Note: the PDK is modified. The flow below ran on ASAP7 with modified .lib files, in which the cells' delays, pin capacitances and power were randomly rescaled. The results are therefore not those of the original ASAP7. The other PDK files (.lef, .gds, wire RC) are unchanged.

`src/rtl/activity_predictor_if.sv`:
```
// Signal bundle between the datapath/power controller and activity_predictor.
// The master drives the activity strobes and the slave (the predictor) returns the hint and status.
interface activity_predictor_if;
  // activity and wake_req are level strobes sampled on every rising clk edge.
  // There is no valid/ready pair: the predictor accepts every cycle and never back-pressures.
  logic        activity;
  logic        wake_req;
  logic        predict;
  logic [1:0]  state;
  logic [15:0] sleep_count;

  modport master (
    output activity,
    output wake_req,
    input  predict,
    input  state,
    input  sleep_count
  );

  modport slave (
    input  activity,
    input  wake_req,
    output predict,
    output state,
    output sleep_count
  );
endinterface

```
`src/rtl/activity_predictor.sv`:
```
// Clock-gating hint generator: saturating activity score, warm-up, idle-drain timeout and wake.
// Define ACT_PRED_STATS_EN to build the saturating sleep_count counter; otherwise sleep_count reads 0.
module activity_predictor #(
  parameter int CNT_W      = 4,
  parameter int ON_THRESH  = 2,
  parameter int IDLE_LIMIT = 8,
  parameter int WARMUP     = 4
) (
  input logic               clk,
  input logic               reset,
  activity_predictor_if.slave bus
);

  typedef enum logic [1:0] {
    ST_WARMUP = 2'd0,
    ST_ACTIVE = 2'd1,
    ST_DRAIN  = 2'd2,
    ST_SLEEP  = 2'd3
  } state_t;

  localparam logic [CNT_W-1:0] SCORE_MAX = '1;
  localparam logic [CNT_W-1:0] ON_TH     = CNT_W'(ON_THRESH);
  localparam logic [15:0]      WARM_LAST = 16'(WARMUP - 1);
  localparam logic [15:0]      IDLE_LAST = 16'(IDLE_LIMIT - 1);

  state_t           state_q, state_d;
  logic [CNT_W-1:0] score_q, score_d;
  logic [15:0]      warm_cnt_q, warm_cnt_d;
  logic [15:0]      idle_cnt_q, idle_cnt_d;
  logic             predict_q, predict_d;
  logic             wake;

  // Either strobe is a wake; both together behave as one.
  assign wake = bus.activity | bus.wake_req;

  always_comb begin
    state_d    = state_q;
    warm_cnt_d = '0;
    idle_cnt_d = '0;
    score_d    = score_q;

    if (bus.activity) begin
      if (score_q != SCORE_MAX) score_d = score_q + 1'b1;
    end else begin
      if (score_q != '0) score_d = score_q - 1'b1;
    end

    // Transition tests look at the registered score, not score_d.
    case (state_q)
      ST_WARMUP: begin
        if (warm_cnt_q == WARM_LAST) state_d = ST_ACTIVE;
        else                         warm_cnt_d = warm_cnt_q + 16'd1;
      end
      ST_ACTIVE: begin
        if (!wake && (score_q < ON_TH)) state_d = ST_DRAIN;
      end
      ST_DRAIN: begin
        // A wake on the final idle cycle still wins over the timeout.
        if (wake)                          state_d = ST_ACTIVE;
        else if (idle_cnt_q == IDLE_LAST)  state_d = ST_SLEEP;
        else                               idle_cnt_d = idle_cnt_q + 16'd1;
      end
      ST_SLEEP: begin
        if (wake) state_d = ST_ACTIVE;
      end
    endcase

    predict_d = (state_d != ST_SLEEP);
  end

  always_ff @(posedge clk or posedge reset) begin
    if (reset) begin
      state_q    <= ST_WARMUP;
      score_q    <= '0;
      warm_cnt_q <= '0;
      idle_cnt_q <= '0;
      predict_q  <= 1'b1;
    end else begin
      state_q    <= state_d;
      score_q    <= score_d;
      warm_cnt_q <= warm_cnt_d;
      idle_cnt_q <= idle_cnt_d;
      predict_q  <= predict_d;
    end
  end

`ifdef ACT_PRED_STATS_EN
  logic [15:0] sleep_count_q, sleep_count_d;
  logic        sleep_entry;

  assign sleep_entry = (state_q == ST_DRAIN) && (state_d == ST_SLEEP);

  always_comb begin
    sleep_count_d = sleep_count_q;
    if (sleep_entry && (sleep_count_q != 16'hFFFF)) sleep_count_d = sleep_count_q + 16'd1;
  end

  always_ff @(posedge clk or posedge reset) begin
    if (reset) sleep_count_q <= '0;
    else       sleep_count_q <= sleep_count_d;
  end

  assign bus.sleep_count = sleep_count_q;
`else
  assign bus.sleep_count = 16'h0000;
`endif

  assign bus.state   = state_q;
  assign bus.predict = predict_q;

endmodule

```
`src/flat_wrapper.sv`:
```
// flat-port wrapper written by rule: the top's interface ports become plain ports
module activity_predictor_flat 
#(
  parameter int CNT_W      = 4,
  parameter int ON_THRESH  = 2,
  parameter int IDLE_LIMIT = 8,
  parameter int WARMUP     = 4
)
  (clk, reset, bus_activity, bus_wake_req, bus_predict, bus_state, bus_sleep_count);
  activity_predictor_if bus_i ();
  input logic clk;
  input logic reset;
  input wire logic [$bits(bus_i.activity)-1:0] bus_activity;
  input wire logic [$bits(bus_i.wake_req)-1:0] bus_wake_req;
  output wire logic [$bits(bus_i.predict)-1:0] bus_predict;
  output wire logic [$bits(bus_i.state)-1:0] bus_state;
  output wire logic [$bits(bus_i.sleep_count)-1:0] bus_sleep_count;
  assign bus_i.activity = bus_activity;
  assign bus_i.wake_req = bus_wake_req;
  assign bus_predict = bus_i.predict;
  assign bus_state = bus_i.state;
  assign bus_sleep_count = bus_i.sleep_count;
  activity_predictor #(.CNT_W(CNT_W), .ON_THRESH(ON_THRESH), .IDLE_LIMIT(IDLE_LIMIT), .WARMUP(WARMUP)) u_core (.clk(clk), .reset(reset), .bus(bus_i));
endmodule
```
`config.mk`:
```
export PLATFORM = asap7
export DESIGN_NAME = activity_predictor_flat
export DESIGN_NICKNAME = d
export VERILOG_FILES = /design/src/rtl/activity_predictor_if.sv /design/src/rtl/activity_predictor.sv /design/src/flat_wrapper.sv
export SDC_FILE = /design/constraint.sdc
export NUM_CORES = 1
export LEC_CHECK = 0
export ABC_AREA = 1
export BUFFER_PORTS_ARGS = -buffer_cell BUFx4_ASAP7_75t_R
export CAP_MARGIN = 5
export CORE_ASPECT_RATIO = 0.9
export CORE_UTILIZATION = 33
export CORNER = WC
export DETAILED_ROUTE_END_ITERATION = 8
export GPL_TIMING_DRIVEN = 0
export PLACE_DENSITY = 0.59
export SYNTH_ARGS = -nofsm -noshare
export SYNTH_HDL_FRONTEND = slang
export SYNTH_SLANG_ARGS = --single-unit
export WC_NLDM_LIB_FILES = /design/modified/asap7sc7p5t_AO_RVT_SS_nldm_211120.lib /design/modified/asap7sc7p5t_INVBUF_RVT_SS_nldm_220122.lib /design/modified/asap7sc7p5t_OA_RVT_SS_nldm_211120.lib /design/modified/asap7sc7p5t_SIMPLE_RVT_SS_nldm_211120.lib /design/modified/asap7sc7p5t_SEQ_RVT_SS_nldm_220123.lib
```
`constraint.sdc`:
```
# times in ps, capacitances in fF
create_clock -name clk -period 430 [get_ports clk]
set_input_delay 21.5 -clock clk [delete_from_list [all_inputs] [get_ports clk]]
set_output_delay 21.5 -clock clk [all_outputs]
set_load 2 [all_outputs]
```
`asap7_excerpts/config.mk`:
```
# From asap7/config.mk (excerpt)
# A value set with ?= is a default, which the design's own settings replace.
export DONT_USE_CELLS          = *x1p*_ASAP7* *xp*_ASAP7*
export DONT_USE_CELLS          += SDF* ICG*
export MIN_ROUTING_LAYER       ?= M2
export MIN_CLK_ROUTING_LAYER   ?= M4
export MAX_ROUTING_LAYER       ?= M7
```
`asap7_excerpts/tech.lef`:
```
# From asap7/lef/asap7_tech_1x_201209.lef (excerpt)
LAYER M1
  TYPE ROUTING ;
  DIRECTION VERTICAL ;
  PITCH 0.036 ;
  WIDTH 0.018 ;
END M1
LAYER M2
  TYPE ROUTING ;
  DIRECTION HORIZONTAL ;
  WIDTH 0.018 ;
  PITCH 0.045 0.036 ;
END M2
LAYER M3
  TYPE ROUTING ;
  DIRECTION VERTICAL ;
  PITCH 0.036 ;
  WIDTH 0.018 ;
END M3
LAYER M4
  TYPE ROUTING ;
  DIRECTION HORIZONTAL ;
  PITCH 0.048 ;
  WIDTH 0.024 ;
END M4
LAYER M5
  TYPE ROUTING ;
  DIRECTION VERTICAL ;
  PITCH 0.048 ;
  WIDTH 0.024 ;
END M5
LAYER M6
  TYPE ROUTING ;
  DIRECTION HORIZONTAL ;
  PITCH 0.064 ;
  WIDTH 0.032 ;
END M6
LAYER M7
  TYPE ROUTING ;
  DIRECTION VERTICAL ;
  PITCH 0.064 ;
  WIDTH 0.032 ;
  TYPE ROUTING ;
  DIRECTION VERTICAL ;
END M7
# From asap7/lef/asap7sc7p5t_28_R_1x_220121a.lef (excerpt)
SITE asap7sc7p5t
  CLASS CORE ;
  SIZE 0.054 BY 0.270 ;
END asap7sc7p5t
```
`asap7_excerpts/setRC.tcl`:
```
# From asap7/setRC.tcl (excerpt)
# kohm/um and fF/um, for estimates until the routed wires are extracted.
set_layer_rc -layer M2 -resistance 4.62311E-02 -capacitance 1.84542E-01
set_layer_rc -layer M3 -resistance 3.63251E-02 -capacitance 1.53955E-01
set_layer_rc -layer M4 -resistance 2.03083E-02 -capacitance 1.89434E-01
set_layer_rc -layer M5 -resistance 1.93005E-02 -capacitance 1.71593E-01
set_layer_rc -layer M6 -resistance 1.18619E-02 -capacitance 1.76146E-01
set_layer_rc -layer M7 -resistance 1.25311E-02 -capacitance 1.47030E-01
set_wire_rc -signal -resistance 3.23151E-02 -capacitance 1.73323E-01
set_wire_rc -clock -resistance 5.13971E-02 -capacitance 1.44549E-01
```
`asap7_excerpts/modified/cells.lib`:
```
/* modified .lib (not the original values) */
/* An excerpt, not the whole library; the values are the modified ones that the flow read. It holds,
   for a selection of cell families, the type with the most instances after synthesis (run 1). Some
   cells of the worst setup path after layout (run 1) are included. Some of that path's arcs have
   their delay table, with only the index points near the path's slews and loads. Where several
   tables fit an arc's edges, the slowest sets its delay; tables that set no delay on this path are
   left out. Further tables are examples, with their first few index points only. All files have the
   units and conditions of the first. Other cells, attributes and tables are omitted. */
/* /design/modified/asap7sc7p5t_AO_RVT_SS_nldm_211120.lib (modified) */
library (asap7sc7p5t_AO_RVT_SS_nldm_211120) {
  delay_model : table_lookup;
  capacitive_load_unit (1,ff);
  leakage_power_unit : "1pW";
  time_unit : "1ps";
  voltage_unit : "1V";
  nom_voltage : 0.63;
  lu_table_template (delay_template_7x7_x1) {
    variable_1 : input_net_transition;
    variable_2 : total_output_net_capacitance;
  }
  cell (AO21x1_ASAP7_75t_R) {
    area : 0.08748;
    leakage_power () {
      value : 2856.07;
    }
    pin (Y) {
      direction : output;
      function : "(A1 * A2) + (B)";
    }
    pin (A1) {
      direction : input;
      capacitance : 0.540231;
      rise_capacitance : 0.540231;
      fall_capacitance : 0.532413;
    }
    pin (A2) {
      direction : input;
      capacitance : 0.554665;
      rise_capacitance : 0.554415;
      fall_capacitance : 0.554665;
    }
    pin (B) {
      direction : input;
      capacitance : 0.555598;
      rise_capacitance : 0.551608;
      fall_capacitance : 0.555598;
    }
  }
  cell (AOI21x1_ASAP7_75t_R) {
    area : 0.11664;
    pin (Y) {
      direction : output;
      function : "(!A1 * !B) + (!A2 * !B)";
      timing () {
        related_pin : "B";
        timing_sense : negative_unate;
        timing_type : combinational;
        when : "(A1 * !A2)";
        cell_rise (delay_template_7x7_x1) {
          index_1 ("40, 80");
          index_2 ("2.88, 5.76");
          values ( \
            "31.8289, 46.644", \
            "40.9561, 56.9654" \
          );
        }
      }
    }
    pin (A1) {
      direction : input;
      capacitance : 1.08092;
      rise_capacitance : 1.07185;
      fall_capacitance : 1.08092;
    }
    pin (A2) {
      direction : input;
      capacitance : 0.92962;
      rise_capacitance : 0.92962;
      fall_capacitance : 0.927258;
    }
    pin (B) {
      direction : input;
      capacitance : 1.11967;
      rise_capacitance : 1.11967;
      fall_capacitance : 1.11745;
    }
  }
}
/* /design/modified/asap7sc7p5t_INVBUF_RVT_SS_nldm_220122.lib (modified) */
library (asap7sc7p5t_INVBUF_RVT_SS_nldm_211120) {
  lu_table_template (delay_template_7x7_x1) {
    variable_1 : input_net_transition;
    variable_2 : total_output_net_capacitance;
  }
  power_lut_template (power_template_7x7_x1) {
    variable_1 : input_transition_time;
    variable_2 : total_output_net_capacitance;
  }
  cell (BUFx2_ASAP7_75t_R) {
    area : 0.0729;
    leakage_power () {
      value : 4092.4;
    }
    pin (Y) {
      direction : output;
      function : "A";
    }
    pin (A) {
      direction : input;
      capacitance : 0.51663;
      rise_capacitance : 0.51663;
      fall_capacitance : 0.516502;
    }
  }
  cell (BUFx6f_ASAP7_75t_R) {
    area : 0.1458;
    pin (Y) {
      direction : output;
      function : "A";
      timing () {
        related_pin : "A";
        timing_sense : positive_unate;
        timing_type : combinational;
        cell_rise (delay_template_7x7_x1) {
          index_1 ("40, 80");
          index_2 ("5.76, 11.52");
          values ( \
            "49.1557, 58.2811", \
            "61.9515, 71.2066" \
          );
        }
      }
    }
    pin (A) {
      direction : input;
      capacitance : 1.14162;
      rise_capacitance : 1.14162;
      fall_capacitance : 1.14038;
    }
  }
  cell (INVx1_ASAP7_75t_R) {
    area : 0.04374;
    leakage_power () {
      value : 1039.52;
    }
    pin (Y) {
      direction : output;
      function : "!A";
      internal_power () {
        related_pin : "A";
        rise_power (power_template_7x7_x1) {
          index_1 ("5, 10");
          index_2 ("0.72, 1.44, 2.88");
          values ( \
            "0.097796, 0.0993057, 0.100379", \
            "0.0950004, 0.0971522, 0.0984174" \
          );
        }
      }
    }
    pin (A) {
      direction : input;
      capacitance : 0.694519;
      rise_capacitance : 0.694519;
      fall_capacitance : 0.693734;
    }
  }
  cell (INVx2_ASAP7_75t_R) {
    area : 0.05832;
    pin (Y) {
      direction : output;
      function : "!A";
      timing () {
        related_pin : "A";
        timing_sense : negative_unate;
        timing_type : combinational;
        cell_fall (delay_template_7x7_x1) {
          index_1 ("20, 40, 80, 160");
          index_2 ("1.44, 2.88, 5.76");
          values ( \
            "11.7822, 15.6202, 22.1444", \
            "15.8912, 21.2343, 29.3044", \
            "21.4519, 29.0447, 40.275", \
            "28.8681, 39.3278, 55.1166" \
          );
        }
      }
    }
    pin (A) {
      direction : input;
      capacitance : 1.33123;
      rise_capacitance : 1.33123;
      fall_capacitance : 1.32918;
    }
  }
}
/* /design/modified/asap7sc7p5t_OA_RVT_SS_nldm_211120.lib (modified) */
library (asap7sc7p5t_OA_RVT_SS_nldm_211120) {
  lu_table_template (delay_template_7x7_x1) {
    variable_1 : input_net_transition;
    variable_2 : total_output_net_capacitance;
  }
  cell (OAI21x1_ASAP7_75t_R) {
    area : 0.11664;
    leakage_power () {
      value : 2252.87;
    }
    pin (Y) {
      direction : output;
      function : "(!A1 * !A2) + (!B)";
      timing () {
        related_pin : "A1";
        timing_sense : negative_unate;
        timing_type : combinational;
        cell_rise (delay_template_7x7_x1) {
          index_1 ("5, 10, 20");
          index_2 ("0.72, 1.44");
          values ( \
            "20.5525, 26.9121", \
            "22.4711, 28.8006", \
            "26.5858, 32.9312" \
          );
        }
      }
    }
    pin (A1) {
      direction : input;
      capacitance : 1.21332;
      rise_capacitance : 1.21332;
      fall_capacitance : 1.20181;
    }
    pin (A2) {
      direction : input;
      capacitance : 1.03175;
      rise_capacitance : 1.03175;
      fall_capacitance : 1.02955;
    }
    pin (B) {
      direction : input;
      capacitance : 1.37772;
      rise_capacitance : 1.37664;
      fall_capacitance : 1.37772;
    }
  }
}
/* /design/modified/asap7sc7p5t_SIMPLE_RVT_SS_nldm_211120.lib (modified) */
library (asap7sc7p5t_SIMPLE_RVT_SS_nldm_211120) {
  lu_table_template (delay_template_7x7_x1) {
    variable_1 : input_net_transition;
    variable_2 : total_output_net_capacitance;
  }
  power_lut_template (power_template_7x7_x1) {
    variable_1 : input_transition_time;
    variable_2 : total_output_net_capacitance;
  }
  cell (AND2x2_ASAP7_75t_R) {
    area : 0.08748;
    leakage_power () {
      value : 5465.47;
    }
    pin (Y) {
      direction : output;
      function : "(A * B)";
      internal_power () {
        related_pin : "B";
        rise_power (power_template_7x7_x1) {
          index_1 ("5, 10");
          index_2 ("1.44, 2.88");
          values ( \
            "0.136071, 0.142", \
            "0.134407, 0.139943" \
          );
        }
      }
    }
    pin (A) {
      direction : input;
      capacitance : 0.496721;
      rise_capacitance : 0.496721;
      fall_capacitance : 0.485241;
    }
    pin (B) {
      direction : input;
      capacitance : 0.544331;
      rise_capacitance : 0.543776;
      fall_capacitance : 0.544331;
    }
  }
  cell (AND3x2_ASAP7_75t_R) {
    area : 0.10206;
    pin (Y) {
      direction : output;
      function : "(A * B * C)";
      timing () {
        related_pin : "B";
        timing_sense : positive_unate;
        timing_type : combinational;
        cell_rise (delay_template_7x7_x1) {
          index_1 ("10, 20, 40");
          index_2 ("1.44, 2.88");
          values ( \
            "34.7758, 40.285", \
            "36.7758, 42.2863", \
            "40.8934, 46.2741" \
          );
        }
      }
    }
    pin (A) {
      direction : input;
      capacitance : 0.608355;
      rise_capacitance : 0.608165;
      fall_capacitance : 0.608355;
    }
    pin (B) {
      direction : input;
      capacitance : 0.565525;
      rise_capacitance : 0.565525;
      fall_capacitance : 0.554959;
    }
    pin (C) {
      direction : input;
      capacitance : 0.601866;
      rise_capacitance : 0.601866;
      fall_capacitance : 0.590115;
    }
  }
  cell (FAx1_ASAP7_75t_R) {
    area : 0.20412;
    leakage_power () {
      value : 5891.84;
    }
    pin (CON) {
      direction : output;
      function : "(!A * !B) + (!A * !CI) + (!B * !CI)";
      timing () {
        related_pin : "A";
        timing_sense : negative_unate;
        timing_type : combinational;
        cell_rise (delay_template_7x7_x1) {
          index_1 ("5, 10");
          index_2 ("0.72, 1.44");
          values ( \
            "26.1217, 34.4783", \
            "27.6475, 36.0297" \
          );
        }
      }
    }
    pin (SN) {
      direction : output;
      function : "(A * B * !CI) + (A * !B * CI) + (!A * B * CI) + (!A * !B * !CI)";
    }
    pin (A) {
      direction : input;
      capacitance : 2.2531;
      rise_capacitance : 2.2531;
      fall_capacitance : 2.24868;
    }
    pin (B) {
      direction : input;
      capacitance : 2.46529;
      rise_capacitance : 2.46393;
      fall_capacitance : 2.46529;
    }
    pin (CI) {
      direction : input;
      capacitance : 1.87077;
      rise_capacitance : 1.86461;
      fall_capacitance : 1.87077;
    }
  }
  cell (NAND2x1_ASAP7_75t_R) {
    area : 0.08748;
    leakage_power () {
      value : 1856.22;
    }
    pin (Y) {
      direction : output;
      function : "(!A) + (!B)";
      timing () {
        related_pin : "A";
        timing_sense : negative_unate;
        timing_type : combinational;
        cell_rise (delay_template_7x7_x1) {
          index_1 ("5, 10");
          index_2 ("0.72, 1.44, 2.88");
          values ( \
            "13.7375, 18.0935, 26.622", \
            "15.2465, 19.6399, 28.2037" \
          );
        }
      }
    }
    pin (A) {
      direction : input;
      capacitance : 0.82316;
      rise_capacitance : 0.82316;
      fall_capacitance : 0.794254;
    }
    pin (B) {
      direction : input;
      capacitance : 0.822755;
      rise_capacitance : 0.822673;
      fall_capacitance : 0.822755;
    }
  }
  cell (NOR2x1_ASAP7_75t_R) {
    area : 0.08748;
    leakage_power () {
      value : 1785.34;
    }
    pin (Y) {
      direction : output;
      function : "(!A * !B)";
      timing () {
        related_pin : "A";
        timing_sense : negative_unate;
        timing_type : combinational;
        cell_rise (delay_template_7x7_x1) {
          index_1 ("5, 10");
          index_2 ("0.72, 1.44, 2.88");
          values ( \
            "20.4987, 27.3344, 40.8564", \
            "22.8979, 29.7843, 43.3619" \
          );
        }
      }
    }
    pin (A) {
      direction : input;
      capacitance : 1.07183;
      rise_capacitance : 1.04092;
      fall_capacitance : 1.07183;
    }
    pin (B) {
      direction : input;
      capacitance : 1.08945;
      rise_capacitance : 1.08945;
      fall_capacitance : 1.08748;
    }
  }
  cell (OR4x1_ASAP7_75t_R) {
    area : 0.10206;
    leakage_power () {
      value : 1249.87;
    }
    pin (Y) {
      direction : output;
      function : "(A) + (B) + (C) + (D)";
      timing () {
        related_pin : "A";
        timing_sense : positive_unate;
        timing_type : combinational;
        cell_fall (delay_template_7x7_x1) {
          index_1 ("10, 20, 40");
          index_2 ("2.88, 5.76, 11.52");
          values ( \
            "66.4091, 82.947, 112.257", \
            "68.0922, 84.6731, 113.92", \
            "72.8831, 89.4386, 118.72" \
          );
        }
      }
    }
    pin (A) {
      direction : input;
      capacitance : 0.603847;
      rise_capacitance : 0.603847;
      fall_capacitance : 0.600775;
    }
    pin (B) {
      direction : input;
      capacitance : 0.555769;
      rise_capacitance : 0.548794;
      fall_capacitance : 0.555769;
    }
    pin (C) {
      direction : input;
      capacitance : 0.55138;
      rise_capacitance : 0.542762;
      fall_capacitance : 0.55138;
    }
    pin (D) {
      direction : input;
      capacitance : 0.572191;
      rise_capacitance : 0.561667;
      fall_capacitance : 0.572191;
    }
  }
  cell (TIEHIx1_ASAP7_75t_R) {
    area : 0.04374;
    leakage_power () {
      value : 2.66331;
    }
    pin (H) {
      direction : output;
      function : "1";
    }
  }
  cell (XOR2x2_ASAP7_75t_R) {
    area : 0.16038;
    leakage_power () {
      value : 4476.48;
    }
    pin (Y) {
      direction : output;
      function : "(A * !B) + (!A * B)";
      timing () {
        related_pin : "A";
        timing_sense : positive_unate;
        timing_type : combinational;
        when : "!B";
        cell_rise (delay_template_7x7_x1) {
          index_1 ("5, 10, 20");
          index_2 ("1.44, 2.88, 5.76");
          values ( \
            "35.3123, 41.8392, 53.0851", \
            "36.8694, 43.3823, 54.6202", \
            "39.5516, 46.0644, 57.2842" \
          );
        }
      }
    }
    pin (A) {
      direction : input;
      capacitance : 0.8642;
      rise_capacitance : 0.799177;
      fall_capacitance : 0.8642;
    }
    pin (B) {
      direction : input;
      capacitance : 0.919179;
      rise_capacitance : 0.919179;
      fall_capacitance : 0.911015;
    }
  }
}
/* /design/modified/asap7sc7p5t_SEQ_RVT_SS_nldm_220123.lib (modified) */
library (asap7sc7p5t_SEQ_RVT_SS_nldm_220123) {
  lu_table_template (delay_template_7x7) {
    variable_1 : input_net_transition;
    variable_2 : total_output_net_capacitance;
  }
  power_lut_template (passive_power_template_7x1) {
    variable_1 : input_transition_time;
  }
  cell (DFFASRHQNx1_ASAP7_75t_R) {
    area : 0.37908;
    leakage_power () {
      value : 7408.12;
    }
    pin (QN) {
      direction : output;
      function : "IQN";
      timing () {
        related_pin : "CLK";
        timing_sense : non_unate;
        timing_type : rising_edge;
        cell_rise (delay_template_7x7) {
          index_1 ("80, 160");
          index_2 ("1.44, 2.88");
          values ( \
            "140.099, 157.758", \
            "160.306, 177.946" \
          );
        }
      }
    }
    pin (CLK) {
      direction : input;
      capacitance : 0.48172;
      rise_capacitance : 0.48172;
      fall_capacitance : 0.48107;
      internal_power () {
        when : "(!D * !RESETN * !SETN * !QN)";
        rise_power (passive_power_template_7x1) {
          index_1 ("5, 10, 20");
          values ( \
            "0.15071, 0.149594, 0.147826" \
          );
        }
      }
    }
    pin (D) {
      direction : input;
      capacitance : 0.58587;
      rise_capacitance : 0.58587;
      fall_capacitance : 0.579079;
    }
    pin (RESETN) {
      direction : input;
      capacitance : 0.781468;
      rise_capacitance : 0.781468;
      fall_capacitance : 0.778183;
    }
    pin (SETN) {
      direction : input;
      capacitance : 1.13932;
      rise_capacitance : 1.13932;
      fall_capacitance : 1.13875;
    }
    ff (IQN,IQNN) {
      clear : "!SETN";
      clocked_on : "CLK";
      next_state : "!D";
      preset : "!RESETN";
    }
  }
}
```
(results with the modified .lib)
The excerpt's cells in the synthesized netlist (run 1).
Cells by type: INVx1 (number 49, total area 2.143 um2); DFFASRHQNx1 (number 39, total area 14.784 um2); AND2x2 (number 29, total area 2.537 um2); AO21x1 (number 23, total area 2.012 um2); AOI21x1 (number 17, total area 1.983 um2); BUFx2 (number 17, total area 1.239 um2); NAND2x1 (number 11, total area 0.962 um2); XOR2x2 (number 4, total area 0.642 um2); AND3x2 (number 4, total area 0.408 um2); NOR2x1 (number 3, total area 0.262 um2); OAI21x1 (number 2, total area 0.233 um2); OR4x1 (number 2, total area 0.204 um2); INVx2 (number 2, total area 0.117 um2); FAx1 (number 1, total area 0.204 um2); BUFx6f (number 1, total area 0.146 um2); TIEHIx1 (number 1, total area 0.044 um2); other types (10) (number 51, total area 5.832 um2); all cells (number 256, total area 33.753 um2).

Worst setup path after layout (run 1), arc by arc. With extracted wires. A load is pins plus wire; the timer also models wire resistance, so a delay can differ from the table's value at that load.

Kind: reg-to-reg. Clock arrival at the launching flip-flop: 113.4 ps.

Arcs: DFFASRHQNx1 (timing arc CLK->QN, edge in and out rise->rise, wire delay to the input 0.0 ps, slew at the input 80.1 ps, fanout 3, output load 2.72 fF, arc delay 155.8 ps); INVx2 (timing arc A->Y, edge in and out rise->fall, wire delay to the input 0.2 ps, slew at the input 79.2 ps, fanout 3, output load 2.29 fF, arc delay 25.6 ps); OR4x1 (timing arc A->Y, edge in and out fall->fall, wire delay to the input 0.3 ps, slew at the input 28.3 ps, fanout 2, output load 3.09 fF, arc delay 70.9 ps); AOI21x1 (timing arc B->Y, edge in and out fall->rise, wire delay to the input 0.8 ps, slew at the input 48.0 ps, fanout 3, output load 3.56 fF, arc delay 37.1 ps); BUFx6f (timing arc A->Y, edge in and out rise->rise, wire delay to the input 0.2 ps, slew at the input 53.0 ps, fanout 10, output load 8.89 fF, arc delay 57.9 ps); AND3x2 (timing arc B->Y, edge in and out rise->rise, wire delay to the input 1.0 ps, slew at the input 39.0 ps, fanout 1, output load 0.65 fF, arc delay 37.7 ps).

Arrival time: 501.0 ps. Required time: 513.2 ps. Slack: 12.2 ps.

(results with the modified .lib)
==> impl_metrics.toml, run 1 <==
[place]
io_buffers = 6
gp_congestion = 0.522
hpwl_um = 411
dp_cells = 387
pre_cts_ws_ps = 20.8

[worst_setup_path]
path_max_fanout = 10
crit_type = "reg -> reg"
critPathLaunch = "u_core.bus.state[0]"
start_kind = "flip-flop"
r2r_slack_ps = 12
rr_worst_depth = 5
crit_family = "flip-flops"
path_buf_inv = 2
cp-end-kind = "flip-flop"
crit_required_ps = 513
crit_slowest_cell = "DFFASRHQNx1"
crit_chain = "INVx2, OR4x1, AOI21x1, BUFx6f, AND3x2"
worstReg2RegStart = "u_core.bus.state[0]"
slowest_delay_ps = 156
arrival_ps = 501
reg2reg_to = "u_core.idle_cnt_q[8]"

[timing]
relSlewSlack_pct = 65.0
setup_ws_ps = 12.2
rsz0062_at_grt = "no"
hold_violations = 0
period_share_pct = 97.2
slew_viol_final = 0
layout_min_cycle_time_ps = 418
setup-tns-final_ps = 0
final-setup-viol-count = 0
tightestPinTransition_ps = 112
skew_ps = 12.5
timing.hold.ws_ps = 16.0
fmax_mhz = 2390

[synthesis]
synth_warnings = 1
synthFlopType = "DFFASRHQNx1"
yosysSeqAreaShare_pct = 43.8
async_reset_ff_share_pct = 100
syn_area_um2 = 33.8
syn_area_per_cell_um2 = 0.132
synth_cells = 256
ys_types = 26
synth-seq-cells = 39

[global_route]
grtUsageTotal_pct = 4.57
grt_first_pass_wirelength_um = 902
grt_max_degree = 17
grt_pass1_vias = 2088
grt_overflow = 0

[floorplan]
start_util_pct = 33.7
core_um2 = 100
die_w_um = 12.7
io_pins = 23
die-height_um = 11.6
num_rows = 35
die_area_um2 = 147

[cells_and_area]
seq_area_um2 = 14.8
antenna_cells = 0
multi_input_comb_area_um2 = 15.2
stdcell_count = 404
area_growth_pct = 19.8
layout.nets = 339
layout-drive-gt1-share_pct = 26.3
n_fill_cell = 549

[power_and_ir_drop]
p_leak_nw = 845
peakVddDrop_mv = 1.04
power.density_nw_per_um2 = 3850

[clocking]
cts_made_buffers = 5
clock_latency_ps = 113
cts_tree = "built"
cts_root_buffer = "BUFx2"
path_clk_slew_ps = 80
cts_sinks = 39
cts_max_path_buffers = 2
htreeDepth = 2

[drt]
wl_m3_um = 249
drtAntennaViolNets = 0
viasPerCell = 5.48
vias = 2212
finalWirelength_um = 535
dr.pass1.iters = 3
drc = 0
drtIter0Drc = 23
wl_m2_um = 244
wl_per_cell_um = 1.32
dr_wl_m4_um = 30

[job]
max_cap_violations = 0

[run_status]
status = "finished, final reports clean"

[min_path]
hp-class = "in -> async"
[cell type report]
type                            instances  share of cell area, %
Tap cell                               70                   5.05
Sequential cell                        39                   36.6
Clock inverter                          1                  0.180
Multi-Input combinational cell        146                   37.7
Tie cell                               55                   5.95
Clock buffer                            6                   1.08
Timing Repair Buffer                   19                   4.62
Inverter                               51                   5.63
Buffer                                 17                   3.25
[cell usage in the layout, fill, tap and decap left out, types with 3 or more instances in the layout]
master / count
TIELOx1: 16
AND4x1: 7
AND2x2: 29
DFFASRHQNx1: 39
INVx2: 3
NOR2x1: 3
AOI21x1: 17
AND3x2: 4
TIEHIx1: 39
BUFx2: 32
NAND3x1: 7
BUFx4: 6
NAND2x1: 11
AO21x1: 23
AND3x1: 27
INVx1: 48
XOR2x2: 4
[worst min-delay path, cell delays in order]
cell	delay (ps)
BUFx2	31
BUFx2	38
BUFx4	52
BUFx2	43
INVx2	19
[layer usage]
metal  track usage (%)  share of wire [%]  vias up
M1                   -                  -      906
M2                11.0                 46     1228
M3                8.64                 47       61
M4                1.63                5.6       17
M5                1.06                1.9        0
M6                   0                  0        0
M7                   0                  0        -
[cell usage after synthesis, drive strengths merged, types with 3 or more instances]
library cell | instances | area (um2)
INV | 51 | 2.26
DFFASRHQN | 39 | 14.8
AND3 | 33 | 3.18
AND2 | 29 | 2.54
AO21 | 23 | 2.01
BUF | 18 | 1.39
AOI21 | 17 | 1.98
NAND2 | 11 | 0.962
AND4 | 7 | 0.714
NAND3 | 7 | 1.12
XOR2 | 4 | 0.642
NOR2 | 3 | 0.262
[worst max-delay path by stage]
stage                       endpoint  cells after the start
2_1_floorplan  u_core.idle_cnt_q[14]                      7
3_3_place_gp      u_core.bus.predict                      2
3_5_place_dp   u_core.idle_cnt_q[10]                      4
4_1_cts        u_core.idle_cnt_q[10]                      4
5_1_grt        u_core.idle_cnt_q[10]                      5
6_report        u_core.idle_cnt_q[8]                      5
[state kept, by name, indices dropped and copies added (netlist names)]
name	flops
u_core.bus.predict	1
u_core.bus.state	2
u_core.idle_cnt_q	16
u_core.score_q	4
u_core.warm_cnt_q	16
[logic make-up after synthesis]
logic type,Yosys count,synth area share (%)
xor+xnor,5,2.38
fa+ha+maj,1,0.605
other cells,2,0.259
compound gates,47,15.3
simple gates,93,26.9
flops,39,43.8
buf+inv,69,10.8
[power by group]
part | total (mW) | switching (mW) | internal, mW
Sequential | 0.0526 | 0.00696 | 0.0455
Clock | 0.0363 | 0.0285 | 0.00775
Combinational | 0.0667 | 0.0395 | 0.0265
Total | 0.156 | 0.0750 | 0.0797
[through the flow]
stage / utilization [%] / area, um2 / total power, mW
final: 40.4 / 40.4 / 0.156
after detailed placement: 39.2 / 39.2 / 0.119
after global placement: 38.7 / 38.7 / 0.118
after CTS: 40.3 / 40.3 / 0.156
after global routing: 40.4 / 40.4 / 0.165
after floorplan: - / 36.1 / 0.110
[repair_timing]
item / CTS / global route
hold buffers: 8 / 1
endpoints found under the hold margin: 35 / 1
resized for setup: 0 / 0
setup buffers: 0 / 2
setup endpoints to repair: 0 / 6
(Power assumes the default switching activity.)
==> run 2, diff against run 1 <==
--- a/config.mk
+++ b/config.mk
@@ -9,11 +9,12 @@
 export BUFFER_PORTS_ARGS = -buffer_cell BUFx4_ASAP7_75t_R
 export CAP_MARGIN = 5
 export CORE_ASPECT_RATIO = 0.9
-export CORE_UTILIZATION = 33
+export CORE_UTILIZATION = 60
 export CORNER = WC
 export DETAILED_ROUTE_END_ITERATION = 8
 export GPL_TIMING_DRIVEN = 0
-export PLACE_DENSITY = 0.59
+export PLACE_DENSITY = 0.9
+export SLEW_MARGIN = 5
 export SYNTH_ARGS = -nofsm -noshare
 export SYNTH_HDL_FRONTEND = slang
 export SYNTH_SLANG_ARGS = --single-unit
(results with the modified .lib)
==> impl_metrics.toml, run 2 (synthesized netlist as in run 1, its figures left out) <==
[global_route]
grtUsageTotal_pct = 7.64
grt_max_degree = 21
grt_overflow = 0
grt_first_pass_wirelength_um = 883
grt_pass1_vias = 2147

[drt]
finalWirelength_um = 538
drc = 0
wl_m2_um = 198
viasPerCell = 5.99
vias = 2337
wl_m3_um = 280
dr_wl_m4_um = 44
drtIter0Drc = 22
dr.pass1.iters = 4
topRoutingLayerUsed = "M5"
wl_per_cell_um = 1.38
drtAntennaViolNets = 0

[timing]
relSlewSlack_pct = 66.8
skew_ps = 13.0
slew_viol_final = 0
tightestPinTransition_ps = 106
setup-tns-final_ps = 0
layout_min_cycle_time_ps = 419
hold_violations = 0
timing.hold.ws_ps = 5.87
period_share_pct = 97.5
fmax_mhz = 2380
final-setup-viol-count = 0

[clocking]
cts_made_buffers = 5
cts_tree = "built"
clock_latency_ps = 118
cts_sinks = 39
htreeDepth = 2
path_clk_slew_ps = 87
cts_max_path_buffers = 2
cts_root_buffer = "BUFx2"

[power_and_ir_drop]
power.density_nw_per_um2 = 4220
p_total_uw = 171
p_leak_nw = 877
peakVddDrop_mv = 1.63

[cells_and_area]
final_cell_mix = "48 x INVx1, 39 x DFFASRHQNx1, 39 x TIEHIx1"
postLayoutCellArea_um2 = 40.5
area_growth_pct = 20.1
final_common_cell = "INVx1"
antenna_cells = 0
n_fill_cell = 251
reg.largest.list = "u_core.idle_cnt_q: 16 flops, u_core.warm_cnt_q: 16 flops, u_core.score_q: 4 flops"
layout.nets = 342
layout-drive-gt1-share_pct = 27.2

[floorplan]
core_um2 = 55.0
die_area_um2 = 90.3
die_w_um = 9.91
io_pins = 23
num_rows = 26
die-height_um = 9.12
start_util_pct = 61.4

[place]
placed_area_um2 = 38.6
gp_congestion = 0.541
io_buffers = 6
hpwl_um = 416

[worst_setup_path]
arrival_ps = 506
cp-end-kind = "flip-flop"
crit_required_ps = 517
path_max_fanout = 10
start_kind = "flip-flop"
crit_type = "reg -> reg"

[run_status]
status = "finished, final reports clean"

[min_path]
hp-class = "in -> async"

[job]
max_cap_violations = 0
-- run 2: path summary, 6_finish.rpt --
kind | cells after the start | to | slack (ps) | start
max reg2reg | 4 | u_core.idle_cnt_q[9] | 11 | u_core.bus.state[1]
min | 5 | u_core.warm_cnt_q[4] | 6 | reset
min reg2reg | 1 | u_core.idle_cnt_q[14] | 106 | u_core.idle_cnt_q[14]
max in group asynchronous | 6 | u_core.idle_cnt_q[5] | 314 | reset
min in group clk | 6 | u_core.idle_cnt_q[14] | 12 | bus_activity
max | 4 | u_core.idle_cnt_q[9] | 11 | u_core.bus.state[1]
-- run 2: report_power, final --
group          switching [mW]  internal (mW)
logic                  0.0406         0.0265
clock network          0.0314         0.0190
registers             0.00722         0.0456
-- run 2: critical path, stage by stage (launching register included) --
cell         delay [ps]
DFFASRHQNx1         173
OR4x1                81
AOI21x1              36
BUFx6f               58
AND3x2               38
-- run 2: through the flow --
stage | utilization, % | instances | setup slack, ps
after CTS | 73.1 | 385 | 0.545
after floorplan | - | 309 | 44.9
after global placement | 69.5 | 367 | 26.9
after global routing | 73.7 | 390 | -2.81
after detailed placement | 70.3 | 369 | 22.9
final | 73.7 | 390 | 10.7
-- run 2: final cells by class --
class	count	area, um2	area share, %
buffer	17	1.31	3.24
clock buffer	6	0.802	1.98
clock inverter	2	0.146	0.360
inverter	51	2.27	5.61
multi-input combinational	146	15.2	37.6
sequential	39	14.8	36.5
tap	52	1.52	3.74
tie	55	2.41	5.94
timing repair buffer	22	2.06	5.07
-- run 2: layer usage --
layer / global-route usage [%] / vias up
M1: - / 913
M2: 16.0 / 1283
M3: 16.6 / 124
M4: 1.93 / 17
M5: 2.66 / 0
M6: 0 / 0
M7: 0 / -
-- run 2: timing repair --
item | in CTS | in global routing
hold buffers | 8 | 0
setup buffers | 0 | 6
endpoints found under the hold margin | 32 | 0
resized for setup | 0 | 1
setup endpoints to repair | 0 | 14
==> run 3, diff against run 2 <==
--- a/config.mk
+++ b/config.mk
@@ -6,14 +6,16 @@
 export NUM_CORES = 1
 export LEC_CHECK = 0
 export ABC_AREA = 1
+export ABC_CLOCK_PERIOD_IN_PS = 530
 export BUFFER_PORTS_ARGS = -buffer_cell BUFx4_ASAP7_75t_R
 export CAP_MARGIN = 5
 export CORE_ASPECT_RATIO = 0.9
-export CORE_UTILIZATION = 60
+export CORE_MARGIN = 1
+export CORE_UTILIZATION = 64
 export CORNER = WC
 export DETAILED_ROUTE_END_ITERATION = 8
 export GPL_TIMING_DRIVEN = 0
-export PLACE_DENSITY = 0.9
+export PLACE_DENSITY = 0.94
 export SLEW_MARGIN = 5
 export SYNTH_ARGS = -nofsm -noshare
 export SYNTH_HDL_FRONTEND = slang
==> constraint.sdc (replaced) <==
# times in ps, capacitances in fF
create_clock -name clk -period 530 [get_ports clk]
set_input_delay 26.5 -clock clk [delete_from_list [all_inputs] [get_ports clk]]
set_output_delay 26.5 -clock clk [all_outputs]
set_load 2 [all_outputs]
(results with the modified .lib)
==> impl_metrics.toml, run 3 (synthesized netlist as in run 1, its figures left out) <==
[power_and_ir_drop]
p_leak_nw = 847
p_total_uw = 129
peakVddDrop_mv = 1.28
power.density_nw_per_um2 = 3230

[timing]
period_share_pct = 86.0
slew_viol_final = 0
tightestPinTransition_ps = 109
final-setup-viol-count = 0
fmax_mhz = 2190
setup_ws_ps = 74.4
skew_ps = 11.0
relSlewSlack_pct = 65.8
rsz0062_at_grt = "no"
timing.hold.ws_ps = 7.82
hold_violations = 0
setup-tns-final_ps = 0
layout_min_cycle_time_ps = 456

[global_route]
grt_pass1_vias = 2134
grtUsageTotal_pct = 8.47
grt_first_pass_wirelength_um = 923
grt_overflow = 0
grt_max_degree = 21

[cells_and_area]
layout.nets = 337
final_cell_mix = "48 x INVx1, 39 x DFFASRHQNx1, 39 x TIEHIx1"
antenna_cells = 0
final_common_cell = "INVx1"
reg.largest.list = "u_core.idle_cnt_q: 16 flops, u_core.warm_cnt_q: 16 flops, u_core.score_q: 4 flops"
layout-drive-gt1-share_pct = 26.1
area_growth_pct = 18.0
utilization_pct = 77.5

[drt]
drtIter0Drc = 20
finalWirelength_um = 536
wl_m3_um = 277
drtAntennaViolNets = 0
wl_m2_um = 187
vias = 2261
dr_wl_m4_um = 58
viasPerCell = 5.90
dr.pass1.iters = 2
drc = 0
wl_per_cell_um = 1.40
topRoutingLayerUsed = "M5"

[worst_setup_path]
crit_chain = "OR4x1, BUFx2, AOI21x1, BUFx6f, AND3x2"
crit_family = "flip-flops"
path_buf_inv = 2
path_max_fanout = 10
cp-end-kind = "flip-flop"
arrival_ps = 541
crit_slowest_cell = "DFFASRHQNx1"
start_kind = "flip-flop"
worstReg2RegStart = "u_core.bus.state[1]"
crit_type = "reg -> reg"
r2r_slack_ps = 74
reg2reg_to = "u_core.idle_cnt_q[8]"
slowest_delay_ps = 175
rr_worst_depth = 5
crit_required_ps = 616

[clocking]
clock_latency_ps = 115
cts_setup_buffers = 0
cts_root_buffer = "BUFx2"
htreeDepth = 2
cts_tree = "built"
ctsHoldBuffers = 8
cts_sinks = 39
cts-resized-gates = 0
cts_max_path_buffers = 2
path_clk_slew_ps = 80
cts_made_buffers = 5

[place]
io_buffers = 6
gp_congestion = 0.526
hpwl_um = 419
pre_cts_ws_ps = 123

[floorplan]
die_w_um = 9.65
die_area_um2 = 85.8
io_pins = 23
start_util_pct = 65.7
die-height_um = 8.89
num_rows = 25
core_um2 = 51.4

[min_path]
whs_endpoint = "u_core.bus.state[1]"
min_path_cells = 4
hp-class = "in -> reg"
min_from = "bus_activity"

[run_status]
status = "finished, final reports clean"

[job]
max_cap_violations = 0
-- run 3: worst max-delay path by stage --
stage	start	to	slack (ps)	cells after the start
floorplan	u_core.idle_cnt_q[3]	u_core.idle_cnt_q[14]	145	7
global route	u_core.bus.state[1]	u_core.idle_cnt_q[9]	64	5
CTS	u_core.bus.state[1]	u_core.idle_cnt_q[10]	77	5
finish	u_core.bus.state[1]	u_core.idle_cnt_q[8]	74	5
global placement	u_core.bus.state[1]	u_core.idle_cnt_q[9]	128	4
detailed placement	u_core.warm_cnt_q[7]	u_core.warm_cnt_q[15]	123	5
-- run 3: report_power, final --
group / internal, mW / switching [mW]
sequential: 0.0369 / 0.00581
combinational: 0.0210 / 0.0325
clock: 0.00754 / 0.0242
-- run 3: area by class of cell --
class / count / area (um2)
Inverter: 51 / 2.27
Timing Repair Buffer: 16 / 1.66
Tie cell: 55 / 2.41
Tap cell: 50 / 1.46
Buffer: 18 / 1.39
Clock inverter: 2 / 0.131
Fill cell: 233 / 11.6
Clock buffer: 6 / 0.481
Sequential cell: 39 / 14.8
Multi-Input combinational cell: 146 / 15.2
-- run 3: layer usage --
| metal | GRT usage, % | up-vias |
|---|---|---|
| M1 | - | 903 |
| M2 | 18.0 | 1207 |
| M3 | 18.0 | 132 |
| M4 | 2.91 | 19 |
| M5 | 2.28 | 0 |
| M6 | 0 | 0 |
| M7 | 0 | - |
-- run 3: worst reg2reg max path, stage by stage, from the launching register on --
cell	delay, ps
DFFASRHQNx1	175
OR4x1	71
BUFx2	52
AOI21x1	32
BUFx6f	57
AND3x2	39
-- run 3: metrics by stage --
| step | cells | instance area (um2) |
|---|---|---|
| 5_1_grt | 383 | 39.8 |
| 2_1_floorplan | 309 | 36.1 |
| 3_5_place_dp | 367 | 38.6 |
| 3_3_place_gp | 365 | 38.1 |
| 6_report | 383 | 39.8 |
| 4_1_cts | 383 | 39.8 |
